## src/rtl/mod_down_counter_load_pkg.sv

```systemverilog
`default_nettype none
// ============================================================================
// Module      : mod_down_counter_load_pkg
// Description : Shared timing package: state encoding for the loadable
//               down-counter and default sizing used by tick generators.
// Revision    : 1.0 - initial release
// ============================================================================
package mod_down_counter_load_pkg;

  // Default sizing for tick generators built from this counter.
  localparam int c_DEFAULT_WIDTH = 4;
  localparam int c_DEFAULT_LOAD  = 9;

  // Counter state encoding; 2'd3 is unused and recovers to IDLE.
  typedef enum logic [1:0] {
    ST_IDLE = 2'd0,
    ST_RUN  = 2'd1,
    ST_DONE = 2'd2
  } state_t;

  // True for the three encodings the state machine can legally occupy.
  function automatic logic state_is_legal(input state_t s);
    return (s == ST_IDLE) || (s == ST_RUN) || (s == ST_DONE);
  endfunction

endpackage : mod_down_counter_load_pkg
`default_nettype wire

```

## src/rtl/mod_down_counter_load_if.sv

```systemverilog
`default_nettype none
// ============================================================================
// Module      : mod_down_counter_load_if
// Description : Control/status bundle of the loadable down-counter. The
//               master (control FSM or register block) drives the strobes
//               and reload value; the slave (the counter) returns count and
//               status.
// Revision    : 1.0 - initial release
// ============================================================================
interface mod_down_counter_load_if #(
  parameter int WIDTH = 4
) ();

  logic             enable;
  logic             load;
  logic [WIDTH-1:0] load_value;
  logic             start;
  logic             stop;
  logic             auto_reload;
  logic [WIDTH-1:0] Q;
  logic             tc;
  logic             busy;
  logic             done;

  // Controller side.
  modport master (
    output enable, load, load_value, start, stop, auto_reload,
    input  Q, tc, busy, done
  );

  // Counter side.
  modport slave (
    input  enable, load, load_value, start, stop, auto_reload,
    output Q, tc, busy, done
  );

endinterface : mod_down_counter_load_if
`default_nettype wire

```

## src/rtl/mod_down_counter_load.sv

```systemverilog
`default_nettype none
// ============================================================================
// Module      : mod_down_counter_load
// Description : Loadable, programmable-modulus down-counter/timer. Counts a
//               loaded value down to zero under an enable strobe, emits a
//               registered one-cycle terminal-count pulse, then either
//               auto-reloads (periodic tick) or parks in DONE (one-shot).
// Revision    : 1.0 - initial release
// ============================================================================
module mod_down_counter_load
  import mod_down_counter_load_pkg::*;
#(
  parameter int WIDTH        = c_DEFAULT_WIDTH,
  parameter int DEFAULT_LOAD = c_DEFAULT_LOAD
) (
  input  wire logic               clk,
  input  wire logic               reset_n,
  mod_down_counter_load_if.slave  bus
);

  // A reset value that does not fit the count register is a build error.
  generate
    if ((DEFAULT_LOAD < 0) || (DEFAULT_LOAD >= (2 ** WIDTH))) begin : g_bad_default_load
      $fatal(1, "mod_down_counter_load: DEFAULT_LOAD=%0d does not fit in WIDTH=%0d",
             DEFAULT_LOAD, WIDTH);
    end
  endgenerate

  localparam logic [WIDTH-1:0] c_LOAD_INIT = WIDTH'(DEFAULT_LOAD);
  localparam logic [WIDTH-1:0] c_ZERO      = '0;
  localparam logic [WIDTH-1:0] c_ONE       = WIDTH'(1);

  state_t           r_state;
  logic [WIDTH-1:0] r_q;
  logic [WIDTH-1:0] r_reload;
  logic             r_tc;

  state_t           w_state_nxt;
  logic [WIDTH-1:0] w_q_nxt;
  logic [WIDTH-1:0] w_reload_nxt;
  logic             w_tc_nxt;
  logic             w_at_zero;

  assign w_at_zero = (r_q == c_ZERO);

  // Next-state / next-count decode, in priority order load > stop > start > count.
  always_comb begin
    w_state_nxt  = r_state;
    w_q_nxt      = r_q;
    w_reload_nxt = r_reload;
    w_tc_nxt     = 1'b0;

    if (bus.load) begin
      // A load discards whatever count was in flight and parks in IDLE.
      w_reload_nxt = bus.load_value;
      w_q_nxt      = bus.load_value;
      w_state_nxt  = ST_IDLE;
    end else if (!state_is_legal(r_state)) begin
      // Unused encoding: fall back to IDLE keeping the held count.
      w_state_nxt = ST_IDLE;
    end else if (bus.stop && (r_state != ST_IDLE)) begin
      // Abort from RUN or DONE; the count is frozen where it stood.
      w_state_nxt = ST_IDLE;
    end else begin
      case (r_state)
        ST_IDLE: begin
          // Resume from the held count, no reload.
          if (bus.start) begin
            w_state_nxt = ST_RUN;
          end
        end

        ST_DONE: begin
          // Restarting an expired one-shot re-arms from the reload register.
          if (bus.start) begin
            w_q_nxt     = r_reload;
            w_state_nxt = ST_RUN;
          end
        end

        ST_RUN: begin
          // start is ignored while running; only the enable strobe matters.
          if (bus.enable) begin
            if (!w_at_zero) begin
              w_q_nxt = r_q - c_ONE;
            end else begin
              // Zero is consumed this cycle: pulse tc, then reload or expire.
              w_tc_nxt = 1'b1;
              if (bus.auto_reload) begin
                w_q_nxt = r_reload;
              end else begin
                w_state_nxt = ST_DONE;
              end
            end
          end
        end

        default: begin
          w_state_nxt = ST_IDLE;
        end
      endcase
    end
  end

  // State and datapath registers with asynchronous active-low reset.
  always_ff @(posedge clk or negedge reset_n) begin
    if (!reset_n) begin
      r_state  <= ST_IDLE;
      r_q      <= c_LOAD_INIT;
      r_reload <= c_LOAD_INIT;
      r_tc     <= 1'b0;
    end else begin
      r_state  <= w_state_nxt;
      r_q      <= w_q_nxt;
      r_reload <= w_reload_nxt;
      r_tc     <= w_tc_nxt;
    end
  end

  // Status decodes straight from the state register, so they never glitch.
  assign bus.Q    = r_q;
  assign bus.tc   = r_tc;
  assign bus.busy = (r_state == ST_RUN);
  assign bus.done = (r_state == ST_DONE);

endmodule : mod_down_counter_load
`default_nettype wire

```

## src/flat_wrapper.sv

```systemverilog
// flat-port wrapper written by rule: the top's interface ports become plain ports
module mod_down_counter_load_flat import mod_down_counter_load_pkg::*;
#(
  parameter int WIDTH        = c_DEFAULT_WIDTH,
  parameter int DEFAULT_LOAD = c_DEFAULT_LOAD
)
  (clk, reset_n, bus_enable, bus_load, bus_load_value, bus_start, bus_stop, bus_auto_reload, bus_Q, bus_tc, bus_busy, bus_done);
  mod_down_counter_load_if #(.WIDTH(WIDTH)) bus_i ();
  input  wire logic clk;
  input  wire logic reset_n;
  input wire logic [$bits(bus_i.enable)-1:0] bus_enable;
  input wire logic [$bits(bus_i.load)-1:0] bus_load;
  input wire logic [$bits(bus_i.load_value)-1:0] bus_load_value;
  input wire logic [$bits(bus_i.start)-1:0] bus_start;
  input wire logic [$bits(bus_i.stop)-1:0] bus_stop;
  input wire logic [$bits(bus_i.auto_reload)-1:0] bus_auto_reload;
  output wire logic [$bits(bus_i.Q)-1:0] bus_Q;
  output wire logic [$bits(bus_i.tc)-1:0] bus_tc;
  output wire logic [$bits(bus_i.busy)-1:0] bus_busy;
  output wire logic [$bits(bus_i.done)-1:0] bus_done;
  assign bus_i.enable = bus_enable;
  assign bus_i.load = bus_load;
  assign bus_i.load_value = bus_load_value;
  assign bus_i.start = bus_start;
  assign bus_i.stop = bus_stop;
  assign bus_i.auto_reload = bus_auto_reload;
  assign bus_Q = bus_i.Q;
  assign bus_tc = bus_i.tc;
  assign bus_busy = bus_i.busy;
  assign bus_done = bus_i.done;
  mod_down_counter_load #(.WIDTH(WIDTH), .DEFAULT_LOAD(DEFAULT_LOAD)) u_core (.clk(clk), .reset_n(reset_n), .bus(bus_i));
endmodule
```

## config.mk

```make
export PLATFORM = ihp-sg13g2
export DESIGN_NAME = mod_down_counter_load_flat
export DESIGN_NICKNAME = d
export VERILOG_FILES = /design/src/rtl/mod_down_counter_load_pkg.sv /design/src/rtl/mod_down_counter_load_if.sv /design/src/rtl/mod_down_counter_load.sv /design/src/flat_wrapper.sv
export SDC_FILE = /design/constraint.sdc
export NUM_CORES = 1
export LEC_CHECK = 0
export BUFFER_PORTS_ARGS = -buffer_cell sg13g2_buf_2
export CORE_AREA = 18 18 81 84
export CTS_CLUSTER_DIAMETER = 80
export DETAILED_ROUTE_END_ITERATION = 8
export DIE_AREA = 0 0 99 102
export PLACE_DENSITY = 0.53
export SLEW_MARGIN = 20
export SYNTH_ARGS = -nofsm -noshare
export SYNTH_HDL_FRONTEND = slang
export SYNTH_SLANG_ARGS = --single-unit
```

## constraint.sdc

```tcl
create_clock -name clk -period 2.2 [get_ports clk]
set_input_delay 0.11 -clock clk [delete_from_list [all_inputs] [get_ports clk]]
set_output_delay 0.11 -clock clk [all_outputs]
set_load 0.05 [all_outputs]
```

# --- Word level (Yosys, flattened, before mapping) ---
# Index checks and enable logic that the tools add are counted.
word_totals:
  regBits: 11
  input_bits: 11
  out_inout_bits: 7
op_classes:
  add_sub_neg: 1
  eq_ne: 10
  muxes: 22
  reduce_logical: 11
ops:
  columns: ["operator", "count"]
  rows:
  - ["two-way mux 4 bit", 7]
  - ["inequality test 5 bit, second input constant", 3]
  - ["two-way mux 2 bit", 7]
  - ["case mux 4 bit (2 select lines)", 1]
  - ["two-way mux 1 bit", 6]
  - ["inequality test 3 bit, second input constant", 2]
  - ["AND reduction 6 bit", 1]
  - ["inequality test 5 x 4 -> 1 bit, second input constant", 1]
  - ["zero test 4 bit", 1]
  - ["inequality test 4 bit, second input constant", 1]
  - ["case mux 2 bit (2 select lines)", 1]
  - ["AND reduction 4 bit", 1]
  - ["nonzero test 2 bit", 2]
  - ["subtractor 4 x 1 -> 4 bit, second input constant", 1]
  - ["nonzero test 3 bit", 1]
  - ["equality test 2 x 1 -> 1 bit, second input constant", 1]
  - ["equality test 2 bit, second input constant", 1]
  - ["zero test 2 bit", 1]
  - ["logical OR 1 bit", 2]
  - ["inequality test 2 bit, second input constant", 1]
  - ["OR reduction 2 bit", 1]
  - ["logical AND 1 bit", 1]

# --- Logic depth before layout (Yosys ltp) ---
# Gate-level depths: netlist (run 1).
depth:
  word_depth: 7
  mapped_depth: 6
  ltp_nobuf: 5

# --- Worst setup path after synthesis (run 1) ---
# Ideal clock, no wire load.
synth_path:
  kind: "reg2reg"
  start: "register u_core.r_q[1] (netlist: u_core.bus.Q[1])"
  end: "register u_core.r_q[0] (netlist: u_core.bus.Q[0])"
  setup_ns: 0.121
  t_arrival_ns: 1.026
  slack_ns: 1.053
  path_stages_with_launch: 6
  path_buffers: 0
  synth_period_minus_slack_ns: 1.147
  cell_sequence: "dfrbpq_1 > nand2b_1 > nor3_2 > o21ai_1 > mux2_1 > nor2b_1"
synth_between:
  elab_chain_len: 7
  elab_cells_between_ends: 9
  classes_between: "eq/ne (1); mux (6); reduce/logical (2)"
synth_lines:
  columns: ["element", "line", "text"]
  rows:
  - ["start, declared", "mod_down_counter_load.sv:34", "logic [WIDTH-1:0] r_q;"]
  - ["start signal, assigned", "mod_down_counter_load.sv:109", "r_q <= c_LOAD_INIT;"]
  - ["start signal, assigned", "mod_down_counter_load.sv:114", "r_q <= w_q_nxt;"]
  - ["zero test 4 bit *", "mod_down_counter_load.sv:44", "assign w_at_zero = (r_q == c_ZERO);"]
  - ["two-way mux 4 bit", "mod_down_counter_load.sv:84", "if (!w_at_zero) begin"]
  - ["two-way mux 4 bit", "mod_down_counter_load.sv:83", "if (bus.enable) begin"]
  - ["case mux 4 bit (2 select lines)", "mod_down_counter_load.sv:65", "case (r_state)"]
  - ["two-way mux 4 bit", "mod_down_counter_load.sv:61", "end else if (bus.stop && (r_state != ST_IDLE)) begin"]
  - ["two-way mux 4 bit", "mod_down_counter_load.sv:58", "end else if (!state_is_legal(r_state)) begin"]
  - ["two-way mux 4 bit", "mod_down_counter_load.sv:53", "if (bus.load) begin"]
# Mark *: on every way between the ends. The rest lies on a longest branch, timed or not. The select of a mux whose other input is x is not followed.
# A chain may end at the register's enable or synchronous reset.

# --- Worst setup path in the final report (run 1) ---
layout_path:
  start: "register u_core.r_state[0]"
  end: "register u_core.r_q[0] (netlist: u_core.bus.Q[0])"
layout_between:
  elab_chain_len: 5
  elab_cells_between_ends: 18
  classes_between: "eq/ne (6); mux (4); reduce/logical (8)"
layout_lines:
  columns: ["element", "line", "text"]
  rows:
  - ["start, declared", "mod_down_counter_load.sv:33", "state_t r_state;"]
  - ["start signal, assigned", "mod_down_counter_load.sv:113", "r_state <= w_state_nxt;"]
  - ["equality test 2 x 1 -> 1 bit, or another cell as far along", "mod_down_counter_load_pkg.sv:23, mod_down_counter_load.sv:65", null]
  - ["case mux 4 bit (2 select lines) or logical OR 1 bit (tied branches)", "mod_down_counter_load.sv:65, mod_down_counter_load_pkg.sv:23", null]
  - ["two-way mux 4 bit or logical OR 1 bit (tied branches)", "mod_down_counter_load.sv:61, mod_down_counter_load_pkg.sv:23", null]
  - ["two-way mux 4 bit or nonzero test 2 bit (tied branches)", null, null]
  - ["two-way mux 4 bit or AND reduction 6 bit (tied branches)", null, null]
# Parallel ways exist; a longest one is shown, timed or not. The select of a mux whose other input is x is not followed.

==> impl_metrics.ini, run 1 <==
[outcome]
status = completed

[final_layout]
drive_gt1_share_pct = 25.8
final_nets = 109
seq_area_um2 = 539
final_common_cell = buf_2
layout_common_cells = buf_2 (20), a21oi_1 (11), dfrbpq_1 (11)
fillerInstances = 275
syn_to_final_growth_pct = 15.3
diodes = 0
multiInputGateArea_um2 = 555

[drt]
first_iter_violations = 42
ant_nets = 0
firstDrtPassIters = 4
vias = 541
drt_wl_total_mm = 2.19
wl_per_cell_um = 22.5
post-route-drc-count = 0
via_per_inst = 5.58

[yosys]
yosys.cell_types.count = 23
synthCells = 75
avgSynthCellArea_um2 = 15.5
syn_area_mm2 = 0.00116
synth_nets = 86
ys_seq_area_share_pct = 46.3
synth-seq-cells = 11
ys_warn_count = 1

[power]
powerDensity_mw_per_mm2 = 352
max-vdd-ir-drop_v = 0.00122
p_leak_nw = 171

[placement]
io_buffers = 17
dp_slack_ns = 0.888
dpl.hpwl_mm = 1.75
place.gp.congestion = 0.475

[clock_tree]
hold_buffers = 0
clockRootBuffer = buf_2
cts_tree = done
cts_sinks = 11
post-cts-setup-buffers = 0
cts_resized = 0
cts_max_level = 1
cts.clk_slew.worst_paths_ns = 0.07
clockBufferDepth = 2
worstSkewPairLatency_ns = 0.17
cts_buffers = 3

[timing]
clock.fmax_mhz = 746
slew_viol_final = 0
fin_skew_ns = 0.00252
final.period_utilization_pct = 60.9
worst_slew_pin_slew_ns = 0.346
relSlewSlack_pct = 86.2
layout_setup_ws_ns = 0.860
drv_fanout = 0
rsz0062_at_grt = false
fin_crit_ns = 1.34
final_hold_viol_count = 0
finalSetupTns_ns = 0
final-setup-viol-count = 0

[global_routing]
grt_max_degree = 9
antenna_found_initial = 0
grt_pass1_vias = 583
grt.total_usage_pct = 3.33
gr-total-overflow = 0
grt_pass1_wl_mm = 3.62

[critical_path]
cp-start-kind = flip-flop
cp.arrival_ns = 1.39
crit_path_end_kind = flip-flop
cp_max_fo = 7
cp-startpoint = u_core.r_state[0]
max_stage_delay_ns = 0.30
path_buf_inv = 1
critical_path_class = flip-flop to flip-flop
r2r_start = u_core.r_state[0]
path_cells = nor2b_2 -> buf_1 -> nand3b_1 -> o21ai_1 -> mux2_1 -> nor2b_1
cp.required_ns = 2.25
cpLargestDelayFamily = compound AO/OA/AOI/OAI gates
crit_path_top_delay_cell = o21ai_1

[floorplan]
initial_core_util_pct = 29.0
ios = 18
dieArea_mm2 = 0.0101
fp.dieH_um = 102
die_x_um = 99
coreArea_mm2 = 0.00401
rows = 17
tap_cells = 0

[run]
max_cap_viol_count = 0

[min_path]
min_from = bus_load_value[0]
min_path_type = input port to flip-flop
==> area by class of cell <==
type | count | area share (%)
Sequential cell | 11 | 40.1
Clock inverter | 1 | 0.405
Inverter | 6 | 2.43
Timing Repair Buffer | 21 | 13.6
Clock buffer | 3 | 2.03
Multi-Input combinational cell | 55 | 41.4
==> synth_stat cells, drive strengths merged <==
cell | n | area (um^2)
a21oi | 11 | 99.8
a221oi | 1 | 14.5
a22oi | 2 | 21.7
and2 | 2 | 18.1
buf | 3 | 38.1
dfrbpq | 11 | 539
inv | 6 | 32.7
mux2 | 3 | 58.1
nand2 | 3 | 21.8
nand2b | 7 | 63.5
nand3b | 2 | 25.4
nor2 | 5 | 36.3
nor2b | 6 | 58.1
nor3 | 2 | 25.4
nor4 | 1 | 10.9
o21ai | 7 | 63.5
or2 | 1 | 9.07
or3 | 1 | 14.5
xnor2 | 1 | 14.5
==> worst paths after layout <==
| check | endpoint | slack, ns | cells after the start |
|---|---|---|---|
| max | u_core.bus.Q[0] | 0.86 | 6 |
| min | u_core.r_reload[0] | 0.08 | 2 |
| max reg2reg | u_core.bus.Q[0] | 0.86 | 6 |
| min reg2reg | u_core.r_reload[1] | 0.31 | 2 |
| max in group asynchronous | u_core.r_reload[2] | 1.77 | 2 |
| min in group asynchronous | u_core.r_reload[3] | 0.13 | 1 |
==> sequential cells by signal, indices dropped and copies added (netlist names) <==
name,cells
u_core.bus.Q,4
u_core.r_reload,4
u_core.r_state,2
u_core.bus.tc,1
==> through the flow <==
step / instance area [um^2] / std cells / power [mW] / utilization, % / hold slack, ns
finish: 1340 / 97 / 0.472 / 33.5 / 0.0799
global route: 1340 / 97 / 0.497 / 33.5 / 0.0645
CTS: 1340 / 97 / 0.479 / 33.5 / 0.0692
detailed placement: 1310 / 93 / 0.406 / 32.7 / 0.259
global placement: 1310 / 93 / 0.405 / 32.7 / 0.255
floorplan: 1160 / 75 / 0.377 / - / 0.182
==> metal layers <==
metal | wire (um) | share of wire [%] | vias up | track usage, %
Metal1 | - | - | 305 | -
Metal2 | 1220 | 56 | 228 | 8.56
Metal3 | 916 | 42 | 8 | 5.09
Metal4 | 44 | 2.0 | 0 | 0
Metal5 | 0 | 0 | - | 0
==> logic make-up (layout without fill, tap and decap cells) <==
logic type / count (synthesis) / in the layout / synth area share, %
buffers and inverters: 9 / 31 / 6.08
DFF: 11 / 11 / 46.3
and+or+nand+nor: 30 / 30 / 24.3
xor gates and xnor gates: 1 / 1 / 1.25
muxes: 3 / 3 / 4.98
AOI/OAI and AO/OA: 21 / 21 / 17.1
==> power breakdown <==
part,switching (mW),internal (mW)
sequential,0.0128,0.289
combinational,0.0571,0.0405
clock,0.0442,0.0287
total,0.114,0.358
Note: power is estimated with default switching activity, not from simulation.
==> inputs of run 2 (changes only) <==
==> constraint.sdc (replaced) <==
create_clock -name clk -period 1.35 [get_ports clk]
set_input_delay 0.0675 -clock clk [delete_from_list [all_inputs] [get_ports clk]]
set_output_delay 0.0675 -clock clk [all_outputs]
set_load 0.05 [all_outputs]
==> run 2 against run 1 <==
  * Global-route usage grew 0.21 points
  * Sequential share of layout area shrank 0.22 points
  * Cell area grew 0.54%
  * Critical endpoint is now u_core.bus.Q[1]
==> impl_metrics.ini, run 2 (same netlist as run 1, synthesis figures left out) <==
[placement]
dp_slack_ns = 0.166
dpl.hpwl_mm = 1.81
dpl_cell_area_mm2 = 0.00132
io_buffers = 17
place.gp.congestion = 0.475

[drt]
firstDrtPassIters = 4
post-route-drc-count = 0
wl_per_cell_um = 23.8
via_per_inst = 6.03
ant_nets = 0
first_iter_violations = 29
drt_wl_total_mm = 2.33
vias = 591

[clock_tree]
clockRootBuffer = buf_2
cts.clk_slew.worst_paths_ns = 0.07
post-cts-setup-buffers = 0
cts_resized = 0
hold_buffers = 0
clockBufferDepth = 2
cts_buffers = 3
cts_sinks = 11
cts_tree = done
worstSkewPairLatency_ns = 0.17
cts_max_level = 1

[floorplan]
initial_core_util_pct = 29.0
ios = 18
tap_cells = 0
fp.dieH_um = 102
coreArea_mm2 = 0.00401
dieArea_mm2 = 0.0101
rows = 17
die_x_um = 99

[timing]
relSlewSlack_pct = 86.5
layout_setup_ws_ns = 0.145
finalSetupTns_ns = 0
worst_slew_pin_slew_ns = 0.338
clock.fmax_mhz = 830
fin_crit_ns = 1.20
final.period_utilization_pct = 89.2
final-setup-viol-count = 0
rsz0062_at_grt = false
fin_skew_ns = 0.000651
slew_viol_final = 0
drv_fanout = 0
final_hold_viol_count = 0

[global_routing]
antenna_found_initial = 0
gr-total-overflow = 0
grt_pass1_vias = 629
grt.total_usage_pct = 3.54
grt_max_degree = 9
grt_pass1_wl_mm = 3.84

[outcome]
status = completed

[critical_path]
cp.required_ns = 1.40
max_stage_delay_ns = 0.23
cp_max_fo = 8
critical_path_class = flip-flop to flip-flop
cp-start-kind = flip-flop
cp.arrival_ns = 1.25
r2r_start = u_core.r_state[0]
ff2ff_path_depth = 6
crit_path_top_delay_cell = dfrbpq_1
crit_path_end_kind = flip-flop
r2r_end = u_core.bus.Q[1]
path_cells = nor2b_2 -> buf_1 -> o21ai_1 -> a221oi_1 -> a21oi_1 -> a21oi_1
ff2ff_setup_slack_ns = 0.15
crit_top_cell = a21oi_1

[min_path]
min_from = bus_load_value[0]
hold-path-endpoint = u_core.r_reload[0]
hold_depth = 2
min_path_type = input port to flip-flop

[final_layout]
final_common_cell = buf_2
layout_common_cells = buf_2 (20), a21oi_1 (11), dfrbpq_1 (11)
final_nets = 110
stdcell_area_mm2 = 0.00135
drive_gt1_share_pct = 25.5
syn_to_final_growth_pct = 15.9
diodes = 0
fin_util_pct = 33.7

[power]
finalPower_mw = 0.779
powerDensity_mw_per_mm2 = 577
max-vdd-ir-drop_v = 0.00276
p_leak_nw = 171

[run]
max_cap_viol_count = 0
-- run 2: changes by cell type in the layout (fill, tap and decap cells not counted) --
cell | previous run | this run
buf_1 | 4 | 5
-- run 2: worst max path at each step --
stage	to	cells after the start	from
after CTS	u_core.bus.Q[1]	6	u_core.r_state[0]
after global routing	u_core.bus.Q[1]	6	u_core.r_state[0]
final	u_core.bus.Q[1]	6	u_core.r_state[0]
after detailed placement	u_core.bus.Q[1]	6	u_core.r_state[0]
after global placement	u_core.bus.Q[1]	6	u_core.r_state[0]
after floorplan	u_core.bus.Q[0]	5	u_core.bus.Q[1]
-- run 2: routing by layer --
metal	part of all wire, %	track usage, %	up-vias	wire [um]
Metal5	0	0	-	0
Metal4	1.4	0	0	33
Metal3	42	5.54	11	970
Metal2	57	8.93	272	1330
Metal1	-	-	308	-
-- run 2: power by group --
group | internal [mW] | switching (mW) | total, mW
Combinational | 0.0678 | 0.101 | 0.169
Sequential | 0.470 | 0.0173 | 0.487
Clock | 0.0469 | 0.0751 | 0.122
-- run 2: cell type report --
type | instances | area [um^2]
flip-flops and latches | 11 | 539
repair buffers | 22 | 191
fillers | 274 | 2660
clock buffers | 3 | 27.2
multi-input cells | 55 | 555
clock inverters | 1 | 5.44
inverters | 6 | 32.7
-- run 2: worst max-delay path: cells and delay by family (launching register included) --
kind                   cells  cell delay (ns)
and+or+nand+nor            1             0.13
DFF                        1             0.23
AOI/OAI and AO/OA          4             0.53
buffers and inverters      1             0.19
-- run 2: through the flow --
step,hold slack (ns),instances
final,0.0341,98
after global routing,0.0312,98
after CTS,0.0347,98
after detailed placement,0.223,94
after global placement,0.211,94
after floorplan,0.140,75
